**src/rtl/fetch_sequencer.sv**
```systemverilog
// Byte-serial Y86-64 instruction fetch: reads one byte per cycle, sizes the
// instruction from its opcode byte and hands a complete bundle to decode.
module fetch_sequencer #(
    parameter int DATA_WID  = 64,
    parameter int MEM_BYTES = 2048
) (
    input  logic                clk,
    input  logic                rst,
    input  logic                pc_load,
    input  logic [DATA_WID-1:0] pc_in,
    output logic                mem_rd,
    output logic [DATA_WID-1:0] mem_addr,
    input  logic [7:0]          mem_rdata,
    output logic                out_valid,
    input  logic                out_ready,
    output logic [3:0]          icode,
    output logic [3:0]          ifun,
    output logic [3:0]          rA,
    output logic [3:0]          rB,
    output logic [DATA_WID-1:0] valC,
    output logic [DATA_WID-1:0] valP,
    output logic                out_halt,
    output logic                out_ins_err,
    output logic                out_adr_err
);
    typedef enum logic [1:0] {S_IDLE, S_FETCH, S_OUT, S_HALTED} state_t;

    localparam logic [DATA_WID-1:0] MEM_LIMIT = DATA_WID'(MEM_BYTES);

    function automatic logic [3:0] ins_len(input logic [3:0] c);
        case (c)
            4'h2, 4'h6, 4'hA, 4'hB: ins_len = 4'd2;
            4'h7, 4'h8:             ins_len = 4'd9;
            4'h3, 4'h4, 4'h5:       ins_len = 4'd10;
            default:                ins_len = 4'd1;
        endcase
    endfunction

    function automatic logic has_reg(input logic [3:0] c);
        case (c)
            4'h2, 4'h3, 4'h4, 4'h5, 4'h6, 4'hA, 4'hB: has_reg = 1'b1;
            default:                                  has_reg = 1'b0;
        endcase
    endfunction

    function automatic logic has_const(input logic [3:0] c);
        case (c)
            4'h3, 4'h4, 4'h5, 4'h7, 4'h8: has_const = 1'b1;
            default:                      has_const = 1'b0;
        endcase
    endfunction

    state_t                state_reg;
    logic [DATA_WID-1:0]   pc_reg;
    logic [3:0]            idx_reg;
    logic                  pend_reg;
    logic [3:0]            pend_idx_reg;
    logic [3:0]            len_reg;
    logic                  len_known_reg;
    logic [3:0]            icode_reg, ifun_reg, ra_reg, rb_reg;
    logic [DATA_WID-1:0]   valc_reg, valp_reg;
    logic                  halt_reg, ins_err_reg, adr_err_reg, valid_reg;

    logic                  capture, first_byte, len_known, need_issue, addr_bad;
    logic                  fetch_err, go_out, any_status, restart, cap_const;
    logic [3:0]            cur_len, const_start, const_idx;
    logic [DATA_WID-1:0]   fetch_addr, restart_pc, valc_next;

    // The opcode byte sizes the instruction in the same cycle it arrives,
    // so byte 1 can be issued without a bubble.
    assign first_byte  = pend_reg && (pend_idx_reg == 4'd0);
    assign cur_len     = first_byte ? ins_len(mem_rdata[7:4]) : len_reg;
    assign len_known   = len_known_reg || first_byte;
    assign need_issue  = len_known ? (idx_reg < cur_len) : (idx_reg == 4'd0);
    assign fetch_addr  = pc_reg + {{(DATA_WID-4){1'b0}}, idx_reg};
    assign addr_bad    = fetch_addr >= MEM_LIMIT;

    assign mem_rd      = (state_reg == S_FETCH) && need_issue && !addr_bad && !pc_load && !rst;
    assign mem_addr    = fetch_addr;

    assign capture     = (state_reg == S_FETCH) && pend_reg && !pc_load;
    assign fetch_err   = (state_reg == S_FETCH) && need_issue && addr_bad;
    assign go_out      = fetch_err || (capture && (pend_idx_reg == cur_len - 4'd1));

    assign any_status  = halt_reg || ins_err_reg || adr_err_reg;
    assign restart     = pc_load || ((state_reg == S_OUT) && out_ready && !any_status);
    assign restart_pc  = pc_load ? pc_in : valp_reg;

    assign const_start = has_reg(icode_reg) ? 4'd2 : 4'd1;
    assign const_idx   = pend_idx_reg - const_start;
    assign cap_const   = capture && (pend_idx_reg != 4'd0) && has_const(icode_reg)
                         && (pend_idx_reg >= const_start);

    generate
        for (genvar gi = 0; gi < DATA_WID / 8; gi++) begin : g_valc
            assign valc_next[8*gi +: 8] = (cap_const && (const_idx == 4'(gi)))
                                          ? mem_rdata : valc_reg[8*gi +: 8];
        end
    endgenerate

    always_ff @(posedge clk) begin
        if (rst) begin
            state_reg     <= S_IDLE;
            pc_reg        <= '0;
            idx_reg       <= 4'd0;
            pend_reg      <= 1'b0;
            pend_idx_reg  <= 4'd0;
            len_reg       <= 4'd0;
            len_known_reg <= 1'b0;
            icode_reg     <= 4'h0;
            ifun_reg      <= 4'h0;
            ra_reg        <= 4'hF;
            rb_reg        <= 4'hF;
            valc_reg      <= '0;
            valp_reg      <= '0;
            halt_reg      <= 1'b0;
            ins_err_reg   <= 1'b0;
            adr_err_reg   <= 1'b0;
            valid_reg     <= 1'b0;
        end else if (restart) begin
            // Any byte still in flight is dropped by clearing pend_reg.
            state_reg     <= S_FETCH;
            pc_reg        <= restart_pc;
            idx_reg       <= 4'd0;
            pend_reg      <= 1'b0;
            len_known_reg <= 1'b0;
            icode_reg     <= 4'h0;
            ifun_reg      <= 4'h0;
            ra_reg        <= 4'hF;
            rb_reg        <= 4'hF;
            valc_reg      <= '0;
            valp_reg      <= restart_pc;
            halt_reg      <= 1'b0;
            ins_err_reg   <= 1'b0;
            adr_err_reg   <= 1'b0;
            valid_reg     <= 1'b0;
        end else begin
            case (state_reg)
                S_FETCH: begin
                    pend_reg     <= mem_rd;
                    pend_idx_reg <= idx_reg;
                    if (mem_rd)
                        idx_reg <= idx_reg + 4'd1;
                    if (capture) begin
                        if (first_byte) begin
                            icode_reg     <= mem_rdata[7:4];
                            ifun_reg      <= mem_rdata[3:0];
                            len_reg       <= cur_len;
                            len_known_reg <= 1'b1;
                            valp_reg      <= pc_reg + {{(DATA_WID-4){1'b0}}, cur_len};
                            halt_reg      <= (mem_rdata[7:4] == 4'h0);
                            ins_err_reg   <= (mem_rdata[7:4] > 4'hB);
                        end else if ((pend_idx_reg == 4'd1) && has_reg(icode_reg)) begin
                            ra_reg <= mem_rdata[7:4];
                            rb_reg <= mem_rdata[3:0];
                        end
                        valc_reg <= valc_next;
                    end
                    if (fetch_err)
                        adr_err_reg <= 1'b1;
                    if (go_out) begin
                        state_reg <= S_OUT;
                        valid_reg <= 1'b1;
                    end
                end
                S_OUT: begin
                    // A clean handshake is handled by restart; here only a
                    // bundle carrying a status bit is being accepted.
                    if (out_ready) begin
                        state_reg <= S_HALTED;
                        valid_reg <= 1'b0;
                    end
                end
                default: ;
            endcase
        end
    end

    assign out_valid   = valid_reg;
    assign icode       = icode_reg;
    assign ifun        = ifun_reg;
    assign rA          = ra_reg;
    assign rB          = rb_reg;
    assign valC        = valc_reg;
    assign valP        = valp_reg;
    assign out_halt    = halt_reg;
    assign out_ins_err = ins_err_reg;
    assign out_adr_err = adr_err_reg;
endmodule

```
**config.mk**
```make
export PLATFORM = asap7
export DESIGN_NAME = fetch_sequencer
export DESIGN_NICKNAME = d
export VERILOG_FILES = /design/src/rtl/fetch_sequencer.sv
export SDC_FILE = /design/constraint.sdc
export NUM_CORES = 1
export LEC_CHECK = 0
export CAP_MARGIN = 40
export CORE_ASPECT_RATIO = 0.9
export CORE_MARGIN = 2
export CORE_UTILIZATION = 40
export CORNER = BC
export DETAILED_ROUTE_END_ITERATION = 10
export DONT_BUFFER_PORTS = 1
export GPL_TIMING_DRIVEN = 0
export HOLD_SLACK_MARGIN = 12.0
export MAX_ROUTING_LAYER = M5
export PLACE_DENSITY = 0.62
export SLEW_MARGIN = 20
export SYNTH_ARGS = -nofsm -noshare
export SYNTH_HDL_FRONTEND = slang
export SYNTH_SLANG_ARGS = --single-unit
```
**constraint.sdc**
```tcl
# times in ps, capacitances in fF
create_clock -name clk -period 1120 [get_ports clk]
set_clock_uncertainty 10 [all_clocks]
set_input_delay 224 -clock clk [delete_from_list [all_inputs] [get_ports clk]]
set_output_delay 224 -clock clk [all_outputs]
set_load 1 [all_outputs]
```
==> results_dict.tcl, run 1 <==
set metrics [dict create \
    cts_tree "done" \
    fmax_mhz 1430 \
    cp_max_fo 9 \
    io_pins 289 \
    total_power_w 0.000708 \
    grt_max_degree 27 \
    wl_um 6780 \
    slowest_delay_ps 42 \
    ys_warn_count 1 \
    status "complete, no violations" \
    drt-wirelength-per-cell_um 3.75 \
    hold_path_startpoint "valP[54]$_SDFFE_PP0P_" \
    clock-sinks 228 \
    grt_pass1_wl_um 9390 \
    p_seq_share_pct 47.3 \
    grt_setup_unrepaired "no" \
    diodes 0 \
    grt_usage_pct 14.3 \
    share_comb_of_total_power_pct 18.5 \
    p_sw_share_pct 29.5 \
    peakVddDrop_v 0.00131 \
    ys_types 43 \
    gp_congestion 0.740 \
    cp-start-kind "flop" \
    syn_nets 1705 \
    netlist_area_sq_um 205 \
    htree_levels 1 \
    synth_seq_cells 228 \
    fin_crit_sh_pct 62.4 \
    pre_cts_ws_ps 486 \
    mostFrequentLayoutCells "DFFHQNx1 (228), INVx1 (187), BUFx2 (140)" \
    slew_headroom_pct 80.5 \
    post-dp-hpwl_um 5470 \
    vias 16000 \
    core_sq_um 500 \
    cts_resized 0 \
    hold_depth 1 \
    layout_commonest_cell "DFFHQNx1" \
    dpl_cell_area_sq_um 209 \
    drv_cap 0 \
    slew_violations 0 \
    wl_m3_um 2830 \
    fin_ws_ps 421 \
    cpMostUsedCell "OR4x1" \
    cts_made_buffers 14 \
    power.switching_w 0.000209 \
    fin_crit_ps 699 \
    critPathKind "reg -> out" \
    grt_pass1_vias 13700 \
    drive_gt1_share_pct 31.3 \
    die_area_sq_um 709 \
    syn_avg_cell_area_sq_um 0.126 \
    critPathSlowestCell "OR5x1" \
    drtPass1Iterations 5 \
    dieWidth_um 27.8 \
    reg2reg_depth 15 \
    die_h_um 25.5 \
    clk_pin_slew_ps 17 \
    clock_tree.root_cell "BUFx8" \
    powerDensity_mw_per_mm2 3300 \
    critPathCaptureType "primary output" \
    rows 78 \
    port_buffers 0 \
    drc 0 \
    antenna_left 0 \
    area_growth_pct 4.95 \
    clk_latency_ps 65 \
    tns_ps 0 \
    final_area_sq_um 215 \
    worst_slew_pin_slew_ps 62.3 \
    gr-total-overflow 0 \
    start_util_pct 40.9 \
    path_cells "BUFx2 > OR2x2 > INVx1 > FAx1 > MAJx2 > MAJx2 > OR4x1 > BUFx3 > OR4x1 > XOR2x2 > OR4x1 > OR5x1 > NOR3x1 > AND2x2" \
    fin_nets 1721 \
    synthArstFlopShare_pct 0 \
    drtIter0Drc 471 \
    ys_seq_area_share_pct 32.5 \
    viasPerCell 8.86 \
    leakagePower_nw 132 \
    postCtsSetupBuffers 0 \
    clockBufferDepth 3 \
    m4_length_um 1060 \
    synthFlopType "DFFHQNx1" \
    cp_data_required_time_ps 886 \
    p_int_w 0.000499 \
    wl_m2_um 2490 \
    hold_buffers 0 \
    r2r_start "idx_reg[0]$_SDFFE_PP0P_" \
    setup_viol_count_final 0 \
    pwr-share-clk_pct 34.2 \
    critPathArrivalTime_ps 465 \
    crit_path_start "idx_reg[0]$_SDFFE_PP0P_" \
    syn_inst 1627 \
    min_path_type "reg -> reg" \
    finalHoldViolCount 0 \
]
## metrics by stage
stage	hold slack [ps]	utilization [%]	cells
floorplan	29.0	-	1627
global placement	30.1	41.8	1783
detailed placement	30.7	41.8	1783
CTS	31.1	42.9	1807
global route	31.8	42.9	1807
finish	30.9	42.9	1807
## path summary, 6_finish.rpt
kind | to | slack (ps)
max | mem_rd | 421
min | valP[54]$_SDFFE_PP0P_ | 31
max reg2reg | idx_reg[2]$_SDFFE_PP0P_ | 648
min reg2reg | valP[54]$_SDFFE_PP0P_ | 31
## power by group through the flow
stage | clock network, W | registers [W] | logic [W]
floorplan | 0 | 0.000343 | 0.000109
global placement | 0 | 0.000344 | 0.000130
detailed placement | 0 | 0.000345 | 0.000130
CTS | 0.000243 | 0.000335 | 0.000130
global route | 0.000252 | 0.000335 | 0.000136
finish | 0.000242 | 0.000335 | 0.000131
## critical path: cells and delay by family (launching register included)
kind / cells / cell delay [ps]
XOR/XNOR: 1 / 27
adder cells (fa/ha/maj): 3 / 83
buffers and inverters: 3 / 52
flip-flops: 1 / 35
AND/OR/NAND/NOR: 7 / 187
## area by class of cell
class,count,area (sq um)
Tap cell,156,4.55
Clock buffer,19,4.87
Sequential cell,228,66.5
Fill cell,2524,286
Clock inverter,5,0.714
Multi-Input combinational cell,1057,118
Inverter,187,8.18
Buffer,155,11.7
## cells in the mapped netlist, types with 2 or more instances
library cell  instances  area (sq um)
AND2x2               42          3.67
AND3x1               21          1.84
AND4x1                3         0.306
AO211x2               3         0.700
AO21x1              111          9.71
AO221x1               8          1.17
AO22x1                3         0.394
AO32x1                2         0.233
AOI211x1             43          7.52
AOI21x1              62          7.23
AOI221x1             27          5.51
AOI22x1               2         0.292
BUFx2               138          10.1
BUFx3                12          1.05
BUFx4f                2         0.233
BUFx5                 2         0.233
DFFHQNx1            228          66.5
FAx1                  2         0.408
INVx1               187          8.18
MAJx2                 8          1.05
NAND2x1             126          11.0
NOR2x1               36          3.15
NOR3x1                7          1.12
OA211x2              99          11.5
OA21x2               37          3.78
OA22x2               11          1.60
OAI21x1              71          8.28
OR2x2                41          3.59
OR3x1                94          8.22
OR3x2                 3         0.306
OR3x4                 2         0.262
OR4x1                78          7.96
OR4x2                 3         0.350
OR5x1                21          2.45
XNOR2x2              50          8.02
XOR2x2               35          5.61
## metal layers
layer / global-route usage, % / up-vias / part of all wire [%]
M7: - / - / 0
M2: 24.8 / 8742 / 37
M1: - / 5666 / -
M6: - / 0 / 0
M3: 19.7 / 1323 / 42
M4: 6.25 / 279 / 16
M5: 3.30 / 0 / 5.8
## cells by family after synthesis
family,share of synthesized area (%)
adder cells (fa/ha/maj),0.712
XOR/XNOR,6.66
AND/OR/NAND/NOR,21.8
AO/OA/AOI/OAI,28.6
buffers and inverters,9.72
flip-flops,32.5
No activity file was read; power rests on OpenSTA's default activity.
==> run 2, diff against run 1 <==
--- a/config.mk
+++ b/config.mk
@@ -15,7 +15,7 @@
 export GPL_TIMING_DRIVEN = 0
 export HOLD_SLACK_MARGIN = 12.0
 export MAX_ROUTING_LAYER = M5
-export PLACE_DENSITY = 0.62
+export PLACE_DENSITY = 0.64
 export SLEW_MARGIN = 20
 export SYNTH_ARGS = -nofsm -noshare
 export SYNTH_HDL_FRONTEND = slang
==> constraint.sdc (replaced) <==
# times in ps, capacitances in fF
create_clock -name clk -period 585 [get_ports clk]
set_clock_uncertainty 10 [all_clocks]
set_input_delay 117 -clock clk [delete_from_list [all_inputs] [get_ports clk]]
set_output_delay 117 -clock clk [all_outputs]
set_load 1 [all_outputs]
==> results_dict.tcl, run 2 (synthesis gave the netlist of run 1 again) <==
set metrics [dict create \
    wl_m3_um 2840 \
    drv_cap 0 \
    gp_congestion 0.745 \
    status "complete, no violations" \
    drtIter0Drc 393 \
    clk_pin_slew_ps 15 \
    area_growth_pct 5.33 \
    rows 78 \
    cts_tree "done" \
    drtPass1Iterations 4 \
    path_cells "BUFx3 > OR2x2 > INVx1 > FAx1 > MAJx2 > MAJx3 > OR4x1 > BUFx6f > OR3x4 > AO221x1 > OR5x1 > OR5x1 > NOR3x1 > AND2x2" \
    hold_path_startpoint "valP[43]$_SDFFE_PP0P_" \
    fin_nets 1727 \
    critPathCaptureType "primary output" \
    start_util_pct 40.9 \
    die_area_sq_um 709 \
    cp-start-kind "flop" \
    share_comb_of_total_power_pct 18.6 \
    vias 16200 \
    fin_crit_sh_pct 97.8 \
    p_seq_share_pct 47.4 \
    dieWidth_um 27.8 \
    m4_length_um 1070 \
    power.switching_w 0.000395 \
    diodes 0 \
    path_delay_family "simple AND/OR/NAND/NOR gates" \
    p_int_w 0.000956 \
    post-dp-hpwl_um 5440 \
    critPathKind "reg -> out" \
    htree_levels 1 \
    fin_crit_ps 572 \
    slew_headroom_pct 80.1 \
    pre_cts_ws_ps 68.5 \
    io_pins 289 \
    wl_um 6730 \
    slew_violations 0 \
    cp_max_fo 8 \
    drc 0 \
    r2r_start "pend_idx_reg[2]$_SDFFE_PP0P_" \
    worst_slew_pin_slew_ps 63.6 \
    tns_ps 0 \
    grt_setup_unrepaired "no" \
    drive_gt1_share_pct 31.7 \
    cpMostUsedCell "OR5x1" \
    fin_ws_ps 12.8 \
    cp_data_required_time_ps 458 \
    drt-wirelength-per-cell_um 3.72 \
    stdcell_count 1811 \
    wl_m2_um 2400 \
    grt_usage_pct 14.1 \
    critPathArrivalTime_ps 445 \
    viasPerCell 8.95 \
    peakVddDrop_v 0.00243 \
    grt_pass1_wl_um 9300 \
    leakagePower_nw 134 \
    clk_latency_ps 66 \
    cts_made_buffers 14 \
    hold_buffers 0 \
    setup_viol_count_final 0 \
    die_h_um 25.5 \
    critPathSlowestCell "OR5x1" \
    fmax_mhz 1750 \
    grt_max_degree 25 \
    layout_commonest_cell "DFFHQNx1" \
    min_path_type "reg -> reg" \
    dpl_cell_area_sq_um 209 \
    slowest_delay_ps 38 \
    total_power_w 0.00135 \
    dp.cells 1783 \
    crit_path_start "idx_reg[0]$_SDFFE_PP0P_" \
    powerDensity_mw_per_mm2 6270 \
    p_sw_share_pct 29.2 \
    finalHoldViolCount 0 \
    pwr-share-clk_pct 34.0 \
    mostFrequentLayoutCells "DFFHQNx1 (227), INVx1 (186), BUFx2 (137)" \
    final_area_sq_um 216 \
    gr-total-overflow 0 \
    clockBufferDepth 3 \
    clock-sinks 228 \
    path_buf_inv 3 \
    port_buffers 0 \
    grt_pass1_vias 13700 \
    antenna_left 0 \
    core_sq_um 500 \
    clock_tree.root_cell "BUFx8" \
]
[run 2: timing repair]
item / CTS / global route
pin swaps: 3 / 5
cloned: 0 / 0
setup endpoints to repair: 1 / 1
setup buffers: 2 / 4
resized for setup: 3 / 4
[run 2: worst paths after layout]
path         cells after the start  slack, ps               endpoint
min reg2reg                      1         31  valP[43]$_SDFFE_PP0P_
min                              1         31  valP[43]$_SDFFE_PP0P_
max reg2reg                     16        131  valP[25]$_SDFFE_PP0P_
max                             14         13                 mem_rd
[run 2: area by class of cell]
type,instances,area [sq um]
Fill cell,2487,285
Sequential cell,228,66.5
Tap cell,156,4.55
Clock buffer,19,4.91
Multi-Input combinational cell,1057,118
Buffer,155,11.8
Timing Repair Buffer,6,0.525
Clock inverter,3,0.773
Inverter,187,8.19
[run 2: through the flow]
step | utilization, % | hold slack, ps
global placement | 41.8 | 30.1
CTS | 43.0 | 31.0
finish | 43.1 | 30.8
detailed placement | 41.8 | 30.3
global route | 43.1 | 31.5
floorplan | - | 29.0
[run 2: worst reg2reg max path, delay by kind of cell (launching register included)]
family,cells,stage delay [ps]
and+or+nand+nor,6,162
adders and majority gates,3,73
buffers and inverters,3,71
AOI/OAI and AO/OA,3,60
DFF,1,34
xor gates and xnor gates,1,31
[run 2: power groups by stage]
stage / Combinational (W) / Clock (W) / Sequential (W)
after floorplan: 0.000209 / 0 / 0.000656
after global placement: 0.000248 / 0 / 0.000659
after detailed placement: 0.000248 / 0 / 0.000660
after CTS: 0.000250 / 0.000461 / 0.000642
after global routing: 0.000260 / 0.000478 / 0.000642
final: 0.000251 / 0.000460 / 0.000641
[run 2: per-layer routing]
metal,global-route usage [%],part of all wire (%)
M5,3.54,6.1
M7,-,0
M6,-,0
M3,19.6,42
M2,24.0,36
M4,6.37,16
